$ cat config.mk
export PLATFORM = asap7
export DESIGN_NAME = fp_addsub_sequencer
export DESIGN_NICKNAME = d
export VERILOG_FILES = /design/src/rtl/fp_alu_pkg.sv /design/src/rtl/fp_unpack_compare.sv /design/src/rtl/fp_addsub_sequencer.sv
export SDC_FILE = /design/constraint.sdc
export NUM_CORES = 1
export LEC_CHECK = 0
export BUFFER_PORTS_ARGS = -buffer_cell BUFx2_ASAP7_75t_R
export CAP_MARGIN = 5
export CELL_PAD_IN_SITES_DETAIL_PLACEMENT = 0
export CELL_PAD_IN_SITES_GLOBAL_PLACEMENT = 1
export CORE_MARGIN = 3
export CORE_UTILIZATION = 50
export CORNER = TC
export DETAILED_ROUTE_END_ITERATION = 6
export GPL_TIMING_DRIVEN = 0
export PLACE_DENSITY_LB_ADDON = 0.1
export SLEW_MARGIN = 20
export SYNTH_ARGS = -nofsm -noshare
export SYNTH_HDL_FRONTEND = slang
export SYNTH_SLANG_ARGS = --single-unit
$ cat constraint.sdc
# times in ps, capacitances in fF
create_clock -name clk -period 1240 [get_ports clk]
set_input_delay 248 -clock clk [delete_from_list [all_inputs] [get_ports clk]]
set_output_delay 248 -clock clk [all_outputs]
set_load 1 [all_outputs]
$ cat src/rtl/fp_alu_pkg.sv
// rtl/fp_alu_pkg.sv - shared FP ALU constants: FSM encoding and default field geometry
package fp_alu_pkg;

    localparam int MANTISSA_SIZE = 23;
    localparam int EXPONENT_SIZE = 8;
    localparam int MANT_W        = MANTISSA_SIZE + 1;
    localparam int WORD_W        = 1 + EXPONENT_SIZE + MANTISSA_SIZE;
    localparam int SIGN_POS      = WORD_W - 1;
    localparam int EXP_LSB       = MANTISSA_SIZE;
    localparam int EXP_MSB       = EXP_LSB + EXPONENT_SIZE - 1;
    localparam logic [EXPONENT_SIZE-1:0] EXP_ALL_ONES = {EXPONENT_SIZE{1'b1}};

    localparam logic [2:0] IDLE       = 3'd0;
    localparam logic [2:0] PREP       = 3'd1;
    localparam logic [2:0] ALIGN_LOAD = 3'd2;
    localparam logic [2:0] ALIGN_WAIT = 3'd3;
    localparam logic [2:0] ADD        = 3'd4;
    localparam logic [2:0] NORM_LOAD  = 3'd5;
    localparam logic [2:0] NORM_WAIT  = 3'd6;
    localparam logic [2:0] DONE       = 3'd7;

endpackage

$ cat src/rtl/fp_unpack_compare.sv
// rtl/fp_unpack_compare.sv - unpacks two FP operands and orders them by magnitude
module fp_unpack_compare
    import fp_alu_pkg::*;
#(
    parameter int Mantissa_Size = MANTISSA_SIZE,
    parameter int Exponent_Size = EXPONENT_SIZE
) (
    input  logic [Exponent_Size+Mantissa_Size:0] op_a,
    input  logic [Exponent_Size+Mantissa_Size:0] op_b,
    input  logic                                 sub,
    output logic                                 sign_big,
    output logic                                 sign_small,
    output logic [Exponent_Size-1:0]             exp_big,
    output logic [Mantissa_Size:0]               mant_big,
    output logic [Mantissa_Size:0]               mant_small,
    output logic [Exponent_Size-1:0]             diff,
    output logic                                 a_zero,
    output logic                                 b_zero
);

    localparam int M = Mantissa_Size;
    localparam int E = Exponent_Size;

    logic [E-1:0] exp_a, exp_b, exp_small;
    logic [M:0]   mant_a, mant_b;
    logic         sign_a, sign_b_eff, a_is_big;

    assign sign_a     = op_a[E+M];
    assign sign_b_eff = op_b[E+M] ^ sub;
    assign exp_a      = op_a[E+M-1:M];
    assign exp_b      = op_b[E+M-1:M];

    // No denormals: a zero exponent forces the whole operand to zero
    assign a_zero = (exp_a == '0);
    assign b_zero = (exp_b == '0);
    assign mant_a = a_zero ? '0 : {1'b1, op_a[M-1:0]};
    assign mant_b = b_zero ? '0 : {1'b1, op_b[M-1:0]};

    assign a_is_big = (exp_a > exp_b) || ((exp_a == exp_b) && (mant_a >= mant_b));

    assign sign_big   = a_is_big ? sign_a     : sign_b_eff;
    assign sign_small = a_is_big ? sign_b_eff : sign_a;
    assign exp_big    = a_is_big ? exp_a      : exp_b;
    assign exp_small  = a_is_big ? exp_b      : exp_a;
    assign mant_big   = a_is_big ? mant_a     : mant_b;
    assign mant_small = a_is_big ? mant_b     : mant_a;
    assign diff       = exp_big - exp_small;

endmodule

$ cat src/rtl/fp_addsub_sequencer.sv
// rtl/fp_addsub_sequencer.sv - FP add/sub sequencer driving an external shared mantissa shifter
module fp_addsub_sequencer
    import fp_alu_pkg::*;
#(
    parameter int Mantissa_Size = MANTISSA_SIZE,
    parameter int Exponent_Size = EXPONENT_SIZE
) (
    input  logic                                 clk,
    input  logic                                 rst_n,
    input  logic                                 start,
    input  logic                                 sub,
    input  logic [Exponent_Size+Mantissa_Size:0] op_a,
    input  logic [Exponent_Size+Mantissa_Size:0] op_b,
    output logic                                 busy,
    output logic                                 valid,
    output logic [Exponent_Size+Mantissa_Size:0] result,
    output logic                                 overflow,
    output logic                                 underflow,
    output logic                                 sh_enable,
    output logic                                 sh_load,
    output logic                                 sh_direction,
    output logic [Mantissa_Size:0]               sh_mantissa,
    output logic [Exponent_Size-1:0]             sh_exponent,
    output logic [Exponent_Size-1:0]             sh_no_of_shifts,
    input  logic                                 sh_done,
    input  logic                                 sh_underflow,
    input  logic [Mantissa_Size:0]               sh_mantissa_in,
    input  logic [Exponent_Size-1:0]             sh_exponent_in
);

    localparam int M = Mantissa_Size;
    localparam int E = Exponent_Size;
    localparam logic [E-1:0] EXP_ONES = {E{1'b1}};

    logic [2:0]   state;
    logic         first_wait;
    logic         sign_big_q, sign_small_q, a_zero_q, b_zero_q;
    logic [E-1:0] exp_big_q, diff_q;
    logic [M:0]   mant_big_q, mant_small_q;

    logic         u_sign_big, u_sign_small, u_a_zero, u_b_zero;
    logic [E-1:0] u_exp_big, u_diff;
    logic [M:0]   u_mant_big, u_mant_small;

    logic [M+1:0] sum;
    logic [M:0]   diff_mant;
    logic [E-1:0] exp_inc;
    logic         eff_add;

    fp_unpack_compare #(
        .Mantissa_Size(Mantissa_Size),
        .Exponent_Size(Exponent_Size)
    ) u_unpack (
        .op_a      (op_a),
        .op_b      (op_b),
        .sub       (sub),
        .sign_big  (u_sign_big),
        .sign_small(u_sign_small),
        .exp_big   (u_exp_big),
        .mant_big  (u_mant_big),
        .mant_small(u_mant_small),
        .diff      (u_diff),
        .a_zero    (u_a_zero),
        .b_zero    (u_b_zero)
    );

    assign sum       = {1'b0, mant_big_q} + {1'b0, mant_small_q};
    assign diff_mant = mant_big_q - mant_small_q;
    assign exp_inc   = exp_big_q + 1'b1;
    assign eff_add   = (sign_big_q == sign_small_q);

    assign busy            = (state != IDLE) && (state != DONE);
    assign valid           = (state == DONE);
    assign sh_enable       = (state == ALIGN_LOAD) || (state == ALIGN_WAIT) ||
                             (state == NORM_LOAD)  || (state == NORM_WAIT);
    assign sh_load         = (state == ALIGN_LOAD) || (state == NORM_LOAD);
    assign sh_direction    = (state == ALIGN_LOAD) || (state == ALIGN_WAIT);
    assign sh_mantissa     = sh_direction ? mant_small_q : mant_big_q;
    assign sh_exponent     = exp_big_q;
    assign sh_no_of_shifts = sh_direction ? diff_q : '0;

    always_ff @(posedge clk) begin
        if (!rst_n) begin
            state      <= IDLE;
            first_wait <= 1'b0;
            result     <= '0;
            overflow   <= 1'b0;
            underflow  <= 1'b0;
        end else begin
            case (state)
                IDLE: begin
                    if (start) begin
                        sign_big_q   <= u_sign_big;
                        sign_small_q <= u_sign_small;
                        exp_big_q    <= u_exp_big;
                        mant_big_q   <= u_mant_big;
                        mant_small_q <= u_mant_small;
                        diff_q       <= u_diff;
                        a_zero_q     <= u_a_zero;
                        b_zero_q     <= u_b_zero;
                        overflow     <= 1'b0;
                        underflow    <= 1'b0;
                        state        <= PREP;
                    end
                end
                PREP: begin
                    // With one operand zero the big side is the other one; with both zero, B wins
                    if (a_zero_q || b_zero_q) begin
                        result <= {(a_zero_q && b_zero_q) ? sign_small_q : sign_big_q,
                                   exp_big_q, mant_big_q[M-1:0]};
                        state  <= DONE;
                    end else if (diff_q == '0) begin
                        state <= ADD;
                    end else begin
                        state <= ALIGN_LOAD;
                    end
                end
                ALIGN_LOAD: begin
                    first_wait <= 1'b1;
                    state      <= ALIGN_WAIT;
                end
                ALIGN_WAIT: begin
                    if (first_wait) begin
                        first_wait <= 1'b0;
                    end else if (sh_done) begin
                        mant_small_q <= sh_mantissa_in;
                        state        <= ADD;
                    end
                end
                ADD: begin
                    state <= DONE;
                    if (eff_add) begin
                        if (sum[M+1]) begin
                            if (exp_inc == EXP_ONES) begin
                                overflow <= 1'b1;
                                result   <= {sign_big_q, EXP_ONES, {M{1'b0}}};
                            end else begin
                                result <= {sign_big_q, exp_inc, sum[M:1]};
                            end
                        end else begin
                            result <= {sign_big_q, exp_big_q, sum[M-1:0]};
                        end
                    end else if (diff_mant == '0) begin
                        result <= '0;
                    end else if (diff_mant[M]) begin
                        result <= {sign_big_q, exp_big_q, diff_mant[M-1:0]};
                    end else begin
                        mant_big_q <= diff_mant;
                        state      <= NORM_LOAD;
                    end
                end
                NORM_LOAD: begin
                    first_wait <= 1'b1;
                    state      <= NORM_WAIT;
                end
                NORM_WAIT: begin
                    if (first_wait) begin
                        first_wait <= 1'b0;
                    end else if (sh_done) begin
                        if (sh_underflow) begin
                            result    <= {sign_big_q, {(E+M){1'b0}}};
                            underflow <= 1'b1;
                        end else begin
                            result <= {sign_big_q, sh_exponent_in, sh_mantissa_in[M-1:0]};
                        end
                        state <= DONE;
                    end
                end
                default: state <= IDLE;
            endcase
        end
    end

endmodule

==> out/results.tsv, run 1 <==
metric	value	unit
run status	finished, final reports clean	
number of buffers inserted by port buffering	176	
x dimension of the die	24.8	µm
arrival time of the worst setup path	483	ps
Syn Std Cell Area	177	µm²
Slew @ Worst Pin	125	ps
share of cells above drive strength 1	48.4	%
I/O Pins	181	
Vias per Instance	8.64	
M3 WL	2.78	mm
Reg2Reg Capture Point	result[19]	
worst skew pair latency	75	ps
number of failing hold endpoints at the final stage	0	
largest net degree at the start of global routing	21	
post-DR wirelength/cell	3.19	µm
synthesis-stage register bit count	106	
clock period minus worst slack	731	ps
Total Negative Setup Slacks	0	ps
timing-limited maximum frequency	1370	MHz
Hold Worst Slack	58.1	ps
number of fillers in the final layout	2084	
Remaining Overflow, GRT	0	
cell count of the worst reg-to-reg path	17	
Pre-antenna DRT Iters	4	
Cell Pwr Density	7460	mW/mm²
GRT Total Usage	11.2	%
length of routed wiring on M2	2.07	mm
drt first-iter violations	375	
number of buffers between clock root and the deepest sink	2	
startpoint of the worst register-to-register path	mant_small_q[0]	
Critical Path Fanout Max	10	
startpoint types	register	
kind of capture point of the worst setup path	output port	
total clock buffers created by CTS	9	
Critical Setup Path Class	reg2out	
number of rows created at floorplan	68	
count of cell types in the netlist	50	
Initial Util	51.4	%
total wire length after detailed routing	6.00	mm
kind of path behind the tightest hold check	reg2reg	
number of remaining DRC errors	0	
count of H-tree levels built during CTS	3	
terminating pin of the worst hold path	diff_q[0]	
Clock transition at path regs	41	ps
routability cong.	0.659	
Most common cell on crit path	BUFx2	
Die Height	24.8	µm
clock skew	8.38	ps
Max-Slew Margin vs Limit	60.9	%
number of sinks on the clock net	106	
clk root buf	BUFx4	
WP data required	992	ps
number of synthesis warnings	1	
leakage dissipation	0.167	µW
Async SR Flop Fraction	0	%
total non-filler cell area in the finished layout	197	µm²
M4 Routed Length	942	µm
net total in the final layout	1846	
Post-Place Cell Area	194	µm²
Register-to-Register Setup Slack	575	ps
launch point of the worst hold path	diff_q[0]	
sequential fraction of the synthesis area	17.5	%
HPWL after detailed placement	5.06	mm
number of resized instances in the post-cts repair step	0	
total die area	616	µm²
antenna diode count	0	
CTS tree	done	
total power after layout	1470	µW
slowest CP cell	INVx1	
final count of negative-setup-slack endpoints	0	
Core Area	344	µm²
post-synthesis to final-layout area growth	11.2	%
count of pins over their slew limit	0	
Hold Buf Count CTS	0	
number of instances on the worst hold path	1	
cell count after synthesis	1554	
critical path's largest stage delay	76	ps
number of setup buffers added after CTS	0	
count of antenna-violating nets left after detailed routing	0	
Cell Chain, Critical Path	BUFx2 -> INVx1 -> NAND2x1 -> INVx1 -> BUFx2 -> NAND2x1 -> OA21x2 -> BUFx2	
max cap viols	0	
setup repair after global routing missed its margin	no	
top flip-flop cell by instance count after synthesis	DFFHQNx1	
Post-Syn Nets	1659	
via count of the first global-routing pass	13632	
maximum VDD drop	2.09	mV
first-pass GRT wire length	8.53	mm
mean instance size in the synthesized netlist	0.114	µm²
Final Cycle Share	58.9	%
routed via count	16256	
-- layout make-up --
| cell class | instances | area (µm²) | share of cell area, % |
|---|---|---|---|
| Clock inverter | 4 | 0.991 | 0.504 |
| Timing Repair Buffer | 176 | 12.8 | 6.52 |
| Multi-Input combinational cell | 1202 | 131 | 66.6 |
| Sequential cell | 106 | 30.9 | 15.7 |
| Tap cell | 136 | 3.97 | 2.02 |
| Clock buffer | 12 | 2.00 | 1.02 |
| Inverter | 135 | 6.05 | 3.08 |
| Buffer | 111 | 8.95 | 4.55 |
-- stage by stage --
stage / instances / utilization [%] / worst slack, ps
after global placement: 1866 / 56.3 / 466
final: 1882 / 57.2 / 509
after global routing: 1882 / 57.2 / 487
after floorplan: 1554 / - / 529
after detailed placement: 1866 / 56.3 / 465
after CTS: 1882 / 57.2 / 512
-- worst max-delay path by stage --
| stage | start | to | slack [ps] | depth (start not counted) |
|---|---|---|---|---|
| 2_1_floorplan | op_a[28] | mant_small_q[14] | 529 | 14 |
| 3_3_place_gp | op_a[30] | mant_small_q[9] | 466 | 15 |
| 3_5_place_dp | op_a[30] | mant_small_q[9] | 465 | 15 |
| 4_1_cts | state[1] | sh_mantissa[22] | 512 | 8 |
| 5_1_grt | state[1] | sh_mantissa[17] | 487 | 8 |
| 6_report | state[1] | sh_mantissa[19] | 509 | 8 |
-- cells in the final DEF (no fill, tap or decap), types with 9 or more instances in the layout --
| master | count |
|---|---|
| OA222x2 | 10 |
| NOR2x1 | 78 |
| BUFx4 | 9 |
| AO22x1 | 16 |
| XNOR2x2 | 62 |
| OR3x1 | 60 |
| AOI21x1 | 34 |
| AO222x2 | 16 |
| NAND2x1 | 119 |
| XOR2x2 | 24 |
| AO221x1 | 32 |
| BUFx3 | 26 |
| OAI21x1 | 36 |
| DFFHQNx1 | 106 |
| AO32x1 | 17 |
| INVx1 | 129 |
| AND4x1 | 15 |
| OA211x2 | 72 |
| BUFx2 | 254 |
| AND2x2 | 85 |
| AO21x1 | 120 |
| OR2x2 | 50 |
| AND3x1 | 72 |
| OA21x2 | 151 |
| MAJx2 | 40 |
| OR4x1 | 22 |
-- report_power, final --
group	internal (µW)	switching [µW]	total, µW	leakage (µW)
sequential	190	39.3	229	0.0240
combinational	563	597	1160	0.139
clock	35.9	43.2	79.1	0.00366
-- per-layer routing --
layer	vias up	track usage (%)	share of wire, %
M6	2	0	0
M5	2	2.48	3.2
M2	8789	24.9	35
M1	5926	-	-
M7	-	0.127	0.12
M4	153	4.48	16
M3	1384	22.0	46
-- flip-flops by register name, summed over array words and instances (netlist names), 3 cells and up --
| signal | flops |
|---|---|
| state | 3 |
| mant_big_q | 24 |
| diff_q | 8 |
| result | 32 |
| mant_small_q | 24 |
| sh_exponent | 8 |
-- cells in the mapped netlist (all sizes together), types with 40 or more instances --
cell type  number  area share (%)
NOR2           78             3.9
AND3           72             3.6
BUF           111             5.1
XNOR2          64             5.8
OA211          72             4.7
AND2           86             4.3
OR3            60             3.0
MAJ            40             3.0
OR2            50             2.5
OA21          151             8.7
NAND2         119             5.9
INV           135             3.4
DFFHQN        106              17
AO21          123             6.1
-- critical path, delay by kind of cell, from the launching register on --
family | cells | cell delay [ps]
buffers and inverters | 5 | 230
and+or+nand+nor | 2 | 89
DFF | 1 | 56
AOI/OAI and AO/OA | 1 | 23
-- logic make-up after synthesis --
logic type      Yosys count  synth area share (%)
buf+inv                 246                  8.48
fa+ha+maj                43                  3.31
compound gates          543                  35.5
simple gates            527                  27.2
flops                   106                  17.5
xor+xnor                 89                  8.09
(Power assumes the default switching activity.)
==> inputs of run 2 (changes only) <==
- CORE_UTILIZATION: 50 -> 46
- clock period: 1240 -> 699 ps (I/O delays scaled with it)
==> run 2 against run 1 <==
Register-to-register slack lost 540 ps. Clock-buffer cell count shrank 3. Global-route usage shrank 0.15 points. Hold slack gained 0.56 ps. Sequential share of layout area is essentially flat. Via count grew 0.47%. Sequential power grew 78%. First-iteration DRC count shrank 1.6%. Routed wire length grew 3.8%. Critical path depth grew 9. Sequential cell count is the same. Critical endpoint is now result[4]. Largest cell class unchanged. Highest routed layer is now M6.
==> out/results.tsv, run 2 (synthesis gave the netlist of run 1 again) <==
metric	value	unit	change
leakage dissipation	0.165	µW	-0.68%
number of sinks on the clock net	106		unchanged
register with the most flip-flops	result		
commonest non-fill, non-tap cells in the layout	254 x BUFx2, 151 x OA21x2, 129 x INVx1, 120 x AO21x1, 119 x NAND2x1		
Initial Util	47.2	%	-4.2 points
number of buffers inserted by port buffering	176		unchanged
number of rows created at floorplan	71		+4.4%
kind of path behind the tightest hold check	reg2reg		
GRT Total Usage	11.0	%	-0.15 points
share of cells above drive strength 1	48.4	%	unchanged
worst skew pair latency	78	ps	+3 ps
total clock buffers created by CTS	9		unchanged
CTS tree	done		
clock skew	7.98	ps	-0.393 ps
clk root buf	BUFx4		
count of H-tree levels built during CTS	3		unchanged
number of fillers in the final layout	2256		+8.3%
Cell Pwr Density	13200	mW/mm²	+76%
Final Instance Count excl. Fillers	1888		+0.32%
net total in the final layout	1846		unchanged
worst slack at placement	27.7	ps	-438 ps
number of resized instances in the post-cts repair step	0		unchanged
arrival time of the worst setup path	731	ps	+249 ps
routed via count	16332		+0.47%
Hold Buf Count CTS	0		unchanged
Max-Slew Margin vs Limit	60.1	%	-0.80 points
number of setup buffers added after CTS	0		unchanged
first-pass GRT wire length	8.80	mm	+3.2%
first element of the critical path	mant_small_q[0]		
area of the multi-input gates	131	µm²	unchanged
HPWL after detailed placement	5.23	mm	+3.3%
terminating pin of the worst hold path	result[7]		
drt first-iter violations	369		-1.6%
timing-limited maximum frequency	1500	MHz	
I/O Pins	181		unchanged
total die area	656	µm²	+6.6%
via count of the first global-routing pass	13824		+1.4%
post-synthesis to final-layout area growth	11.1	%	about the same
Critical Setup Path Class	reg2reg		
routability cong.	0.628		-4.7%
Pre-antenna DRT Iters	4		unchanged
Register-to-Register Setup Slack	32	ps	-543 ps
number of buffers between clock root and the deepest sink	2		unchanged
Placed Instances	1872		+0.32%
Core Area	375	µm²	+8.9%
count of pins over their slew limit	0		unchanged
Remaining Overflow, GRT	0		unchanged
max cap viols	0		unchanged
antenna diode count	0		unchanged
startpoint types	register		
final count of negative-setup-slack endpoints	0		unchanged
startpoint of the worst register-to-register path	mant_small_q[0]		
Vias per Instance	8.65		+0.15%
setup repair after global routing missed its margin	no		
Clock transition at path regs	42	ps	about the same
post-DR wirelength/cell	3.30	µm	+3.5%
x dimension of the die	25.6	µm	+3.2%
largest registers	result (32), mant_big_q (24), mant_small_q (24)		
max FFs per register	32		unchanged
largest net degree at the start of global routing	23		+9.5%
Die Height	25.6	µm	+3.2%
kind of capture point of the worst setup path	register		
number of remaining DRC errors	0		unchanged
total wire length after detailed routing	6.23	mm	+3.8%
cell count of the worst reg-to-reg path	17		unchanged
clock period minus worst slack	667	ps	
Slew @ Worst Pin	128	ps	+2.55 ps
number of instances on the worst hold path	1		unchanged
number of failing hold endpoints at the final stage	0		unchanged
launch point of the worst hold path	result[7]		
run status	finished, final reports clean		
WP data required	764	ps	-228 ps
Critical Path Fanout Max	10		unchanged
count of antenna-violating nets left after detailed routing	0		unchanged
Final Cycle Share	95.4	%	
most common cell after layout, fill and taps aside	BUFx2		
Reg2Reg Capture Point	result[4]		
area of all sequential standard cells	30.9	µm²	unchanged
Total Negative Setup Slacks	0	ps	unchanged
Worst Setup Slack, final	32.1	ps	-477 ps
maximum VDD drop	4.11	mV	+97%
## run 2: cell types whose count changed in the layout (fill, tap and decap cells not counted), sizes merged
cell and change:
INV +1, CKINVDC +2, BUF -3
## run 2: power by group
group	switching [µW]	leakage (µW)	internal, µW
clock	81.9	0.00253	33.5
combinational	1070	0.139	999
sequential	70.6	0.0240	336
## run 2: how the worst max path moves through the flow
stage                       end
3_3_place_gp    mant_small_q[9]
6_report              result[4]
4_1_cts              result[21]
2_1_floorplan  mant_small_q[14]
3_5_place_dp    mant_small_q[9]
5_1_grt              result[19]
## run 2: final cells by class
class | instances | area share (%)
well taps | 142 | 2.11
inverters | 135 | 3.08
clock buffers | 9 | 0.467
plain buffers | 111 | 4.55
repair buffers | 176 | 6.53
flip-flops and latches | 106 | 15.7
clock inverters | 7 | 0.875
multi-input cells | 1202 | 66.7
## run 2: critical path: stages (launching register included)
cell	delay, ps
DFFHQNx1	76
INVx1	25
AND2x2	28
FAx1	31
INVx1	18
MAJx2	33
AO211x2	30
AOI21x1	26
AO211x2	51
AOI211x1	38
OAI21x1	30
XNOR2x2	46
OR5x1	57
BUFx6f	33
AOI21x1	31
BUFx2	42
OA21x2	28
OA21x2	21
## run 2: through the flow
stage	utilization, %	power (µW)	cell area [µm²]	hold slack [ps]
2_1_floorplan	-	2090	177	55.6
3_3_place_gp	51.8	2450	194	58.3
3_5_place_dp	51.8	2460	194	58.8
4_1_cts	52.5	2570	197	58.2
5_1_grt	52.5	2670	197	60.9
6_report	52.5	2590	197	58.7
## run 2: metal layers
metal	wire (µm)	vias to the layer above	global-route usage, %
M1	-	5926	-
M2	2290	9003	24.8
M3	2830	1245	21.4
M4	901	153	4.90
M5	196	5	2.26
M6	7	0	0
M7	0	-	0
==> inputs of run 3 (changes only) <==
- PLACE_DENSITY_LB_ADDON: 0.1 -> 0.2
- SYNTH_HIERARCHICAL: unset -> 1
- SYNTH_MINIMUM_KEEP_SIZE: unset -> 0
==> run 3 against run 2 <==
Sequential share of layout area about the same. Routed wire length decreased by 3.7%. Critical path depth decreased by 3. Die area increased by 0.31%. Register-to-register slack improved by 25 ps. Clock power decreased by 6%. Sequential cell count unchanged. Utilization decreased by 0.12 points. Sequential power decreased by 8.1%. Cell area about the same. Hold slack improved by 0.59 ps. Critical path type unchanged.
==> out/results.tsv, run 3 <==
metric	value	unit	change
number of setup buffers added after CTS	0		unchanged
maximum VDD drop	3.66	mV	-11%
Reg2Reg Capture Point	mant_big_q[16]		
run status	finished, final reports clean		
GRT Total Usage	10.3	%	-0.66 points
Hold Buf Count CTS	0		unchanged
kind of capture point of the worst setup path	register		
total clock buffers created by CTS	9		unchanged
Final Cycle Share	91.8	%	-3.6 points
post-synthesis to final-layout area growth	10.7	%	
routability cong.	0.605		-3.8%
Final Instance Count excl. Fillers	1914		+1.4%
post-DR wirelength/cell	3.13	µm	-5.0%
Most common cell on crit path	OA211x2		
Cell Pwr Density	11200	mW/mm²	-15%
Cell Chain, Critical Path	INVx1 -> FAx1 -> MAJx2 -> OA21x2 -> OA211x2 -> OA33x2 -> OA211x2 -> AO221x1 -> OR5x2 -> OA211x2 -> BUFx6f -> NOR2x2 -> BUFx6f -> AO21x2		
I/O Pins	181		unchanged
CTS tree	done		
area share of xor/xnor cells in the synthesized design	6.93	%	-1.2 points
max FFs per register	32		unchanged
number of synthesis warnings	33		+32
count of cell types in the netlist	55		+10%
total die area	658	µm²	+0.31%
share of cells above drive strength 1	47.6	%	-0.82 points
first element of the critical path	mant_small_q[1]		
count of H-tree levels built during CTS	3		unchanged
final count of negative-setup-slack endpoints	0		unchanged
startpoint of the worst register-to-register path	mant_small_q[1]		
Syn Std Cell Area	178	µm²	+0.40%
Die Height	25.7	µm	+0.16%
area leader, netlist	DFFHQNx1		
WP data required	759	ps	-5 ps
number of rows created at floorplan	71		unchanged
M4 Routed Length	716	µm	-21%
M3 WL	2.81	mm	-0.74%
cell count after synthesis	1582		+1.8%
Async SR Flop Fraction	0	%	unchanged
HPWL after detailed placement	4.98	mm	-4.7%
number of resized instances in the post-cts repair step	0		unchanged
count of antenna-violating nets left after detailed routing	0		unchanged
via count of the first global-routing pass	13933		+0.79%
cell count of the worst reg-to-reg path	14		-3
clock skew	5.93	ps	-2.05 ps
Critical Path Fanout Max	10		unchanged
launch point of the worst hold path	overflow		
Clock transition at path regs	35	ps	-7 ps
timing-limited maximum frequency	1560	MHz	+4.0%
count of pins over their slew limit	0		unchanged
length of routed wiring on M2	2.21	mm	-3.8%
sequential fraction of the synthesis area	17.4	%	-0.070 points
first-pass GRT wire length	8.55	mm	-2.9%
clock period minus worst slack	641	ps	-25.4 ps
commonest non-fill, non-tap cells in the layout	260 x BUFx2, 185 x AO21x1, 134 x INVx1, 120 x AND2x2, 106 x DFFHQNx1		
Remaining Overflow, GRT	0		unchanged
Critical Setup Path Class	reg2reg		
terminating pin of the worst hold path	overflow		
setup repair after global routing missed its margin	no		
antenna diode count	0		unchanged
critical path's largest stage delay	72	ps	-4 ps
Max-Slew Margin vs Limit	65.6	%	+5.5 points
number of instances on the worst hold path	1		unchanged
total wire length after detailed routing	6.00	mm	-3.7%
number of sinks on the clock net	106		unchanged
mean instance size in the synthesized netlist	0.112	µm²	-1.4%
dominant combinational cell family by area after synthesis	compound AO/OA/AOI/OAI gates		
Slew @ Worst Pin	110	ps	-17.5 ps
Register-to-Register Setup Slack	58	ps	+25 ps
top flip-flop cell by instance count after synthesis	DFFHQNx1		
post-synthesis adder-cell area fraction	2.96	%	-0.35 points
basic-gate share of the synthesized area counting and, or, nand and nor cells	26.4	%	-0.74 points
number of buffers inserted by port buffering	174		-1.1%
Initial Util	47.3	%	+0.060 points
leakage dissipation	0.173	µW	+4.7%
Post-synth top cells	185 x AO21x1, 134 x INVx1, 120 x AND2x2		
most common cell after layout, fill and taps aside	BUFx2		
number of buffers between clock root and the deepest sink	2		unchanged
arrival time of the worst setup path	701	ps	-30 ps
most numerous cell in the Yosys netlist	AO21x1		
register with the most flip-flops	result		
worst skew pair latency	73	ps	-5 ps
routed via count	16180		-0.93%
area share of the largest cell type after synthesis	17.4	%	-0.070 points
top cells by area, synth	DFFHQNx1 17%, AO21x1 9.1%, AND2x2 5.9%		
number of remaining DRC errors	0		unchanged
Total Negative Setup Slacks	0	ps	unchanged
Core Area	376	µm²	+0.28%
x dimension of the die	25.7	µm	+0.16%
max cap viols	0		unchanged
drt first-iter violations	387		+4.9%
kind of path behind the tightest hold check	reg2reg		
post-synthesis compound-gate area fraction	36.8	%	+1.3 points
number of failing hold endpoints at the final stage	0		unchanged
Vias per Instance	8.45		-2.3%
Pre-antenna DRT Iters	6		+2
largest registers	result (32), mant_big_q (24), mant_small_q (24)		
startpoint types	register		
largest net degree at the start of global routing	20		-13%
clk root buf	BUFx4		
synthesis-stage register bit count	106		unchanged
Placed Instances	1898		+1.4%
final core occ	52.3	%	-0.12 points
Post-Syn Nets	1686		+1.6%
net total in the final layout	1871		+1.4%
slowest CP cell	DFFHQNx1		
==> run 3: final cells by class <==
cell class,instances,area (µm²)
Clock buffer,10,1.12
Multi-Input combinational cell,1216,130
Sequential cell,106,30.9
Inverter,139,6.17
Buffer,121,10.6
Timing Repair Buffer,174,12.7
Fill cell,2270,179
Clock inverter,6,1.05
Tap cell,142,4.14
==> run 3: report_power, final <==
part | internal [µW] | switching, µW
clock network | 35.8 | 72.0
logic | 859 | 860
registers | 302 | 71.5
==> run 3: through the flow <==
stage                     cell area [µm²]  setup WS, ps  hold slack, ps  total power, µW
after detailed placement              194         -4.60            60.6             2080
final                                 197          57.5            59.3             2200
after CTS                             197          70.2            60.1             2180
after global routing                  197          50.9            64.5             2270
after floorplan                       178          81.4            56.8             1790
after global placement                194         -1.10            60.8             2070
==> run 3: cells by family (layout without fill, tap and decap cells) <==
group | after synthesis | after routing
AOI/OAI and AO/OA | 577 | 577
xor gates and xnor gates | 76 | 76
adders and majority gates | 39 | 39
buffers and inverters | 260 | 450
DFF | 106 | 106
and+or+nand+nor | 524 | 524
==> run 3: how the worst max path moves through the flow <==
stage	endpoint	slack, ps	cells after the start
floorplan	mant_small_q[1]	81	18
global route	mant_big_q[16]	51	14
finish	mant_big_q[16]	58	14
CTS	mant_big_q[9]	70	14
detailed placement	mant_big_q[15]	-5	17
global placement	mant_big_q[15]	-1	17
==> run 3: critical path: cells and delay by family, from the launching register on <==
family	cells	cell delay, ps
adder cells (fa/ha/maj)	2	87
AO/OA/AOI/OAI	7	261
flip-flops	1	72
buffers and inverters	3	99
AND/OR/NAND/NOR	2	95
==> run 3: per-layer routing <==
layer | share of wire (%) | up-vias | GRT usage, %
M2 | 37 | 8855 | 22.6
M5 | 4.2 | 4 | 2.93
M3 | 47 | 1188 | 20.5
M6 | 0.22 | 0 | 0.182
M4 | 12 | 151 | 3.96
M1 | - | 5982 | -
M7 | 0 | - | 0
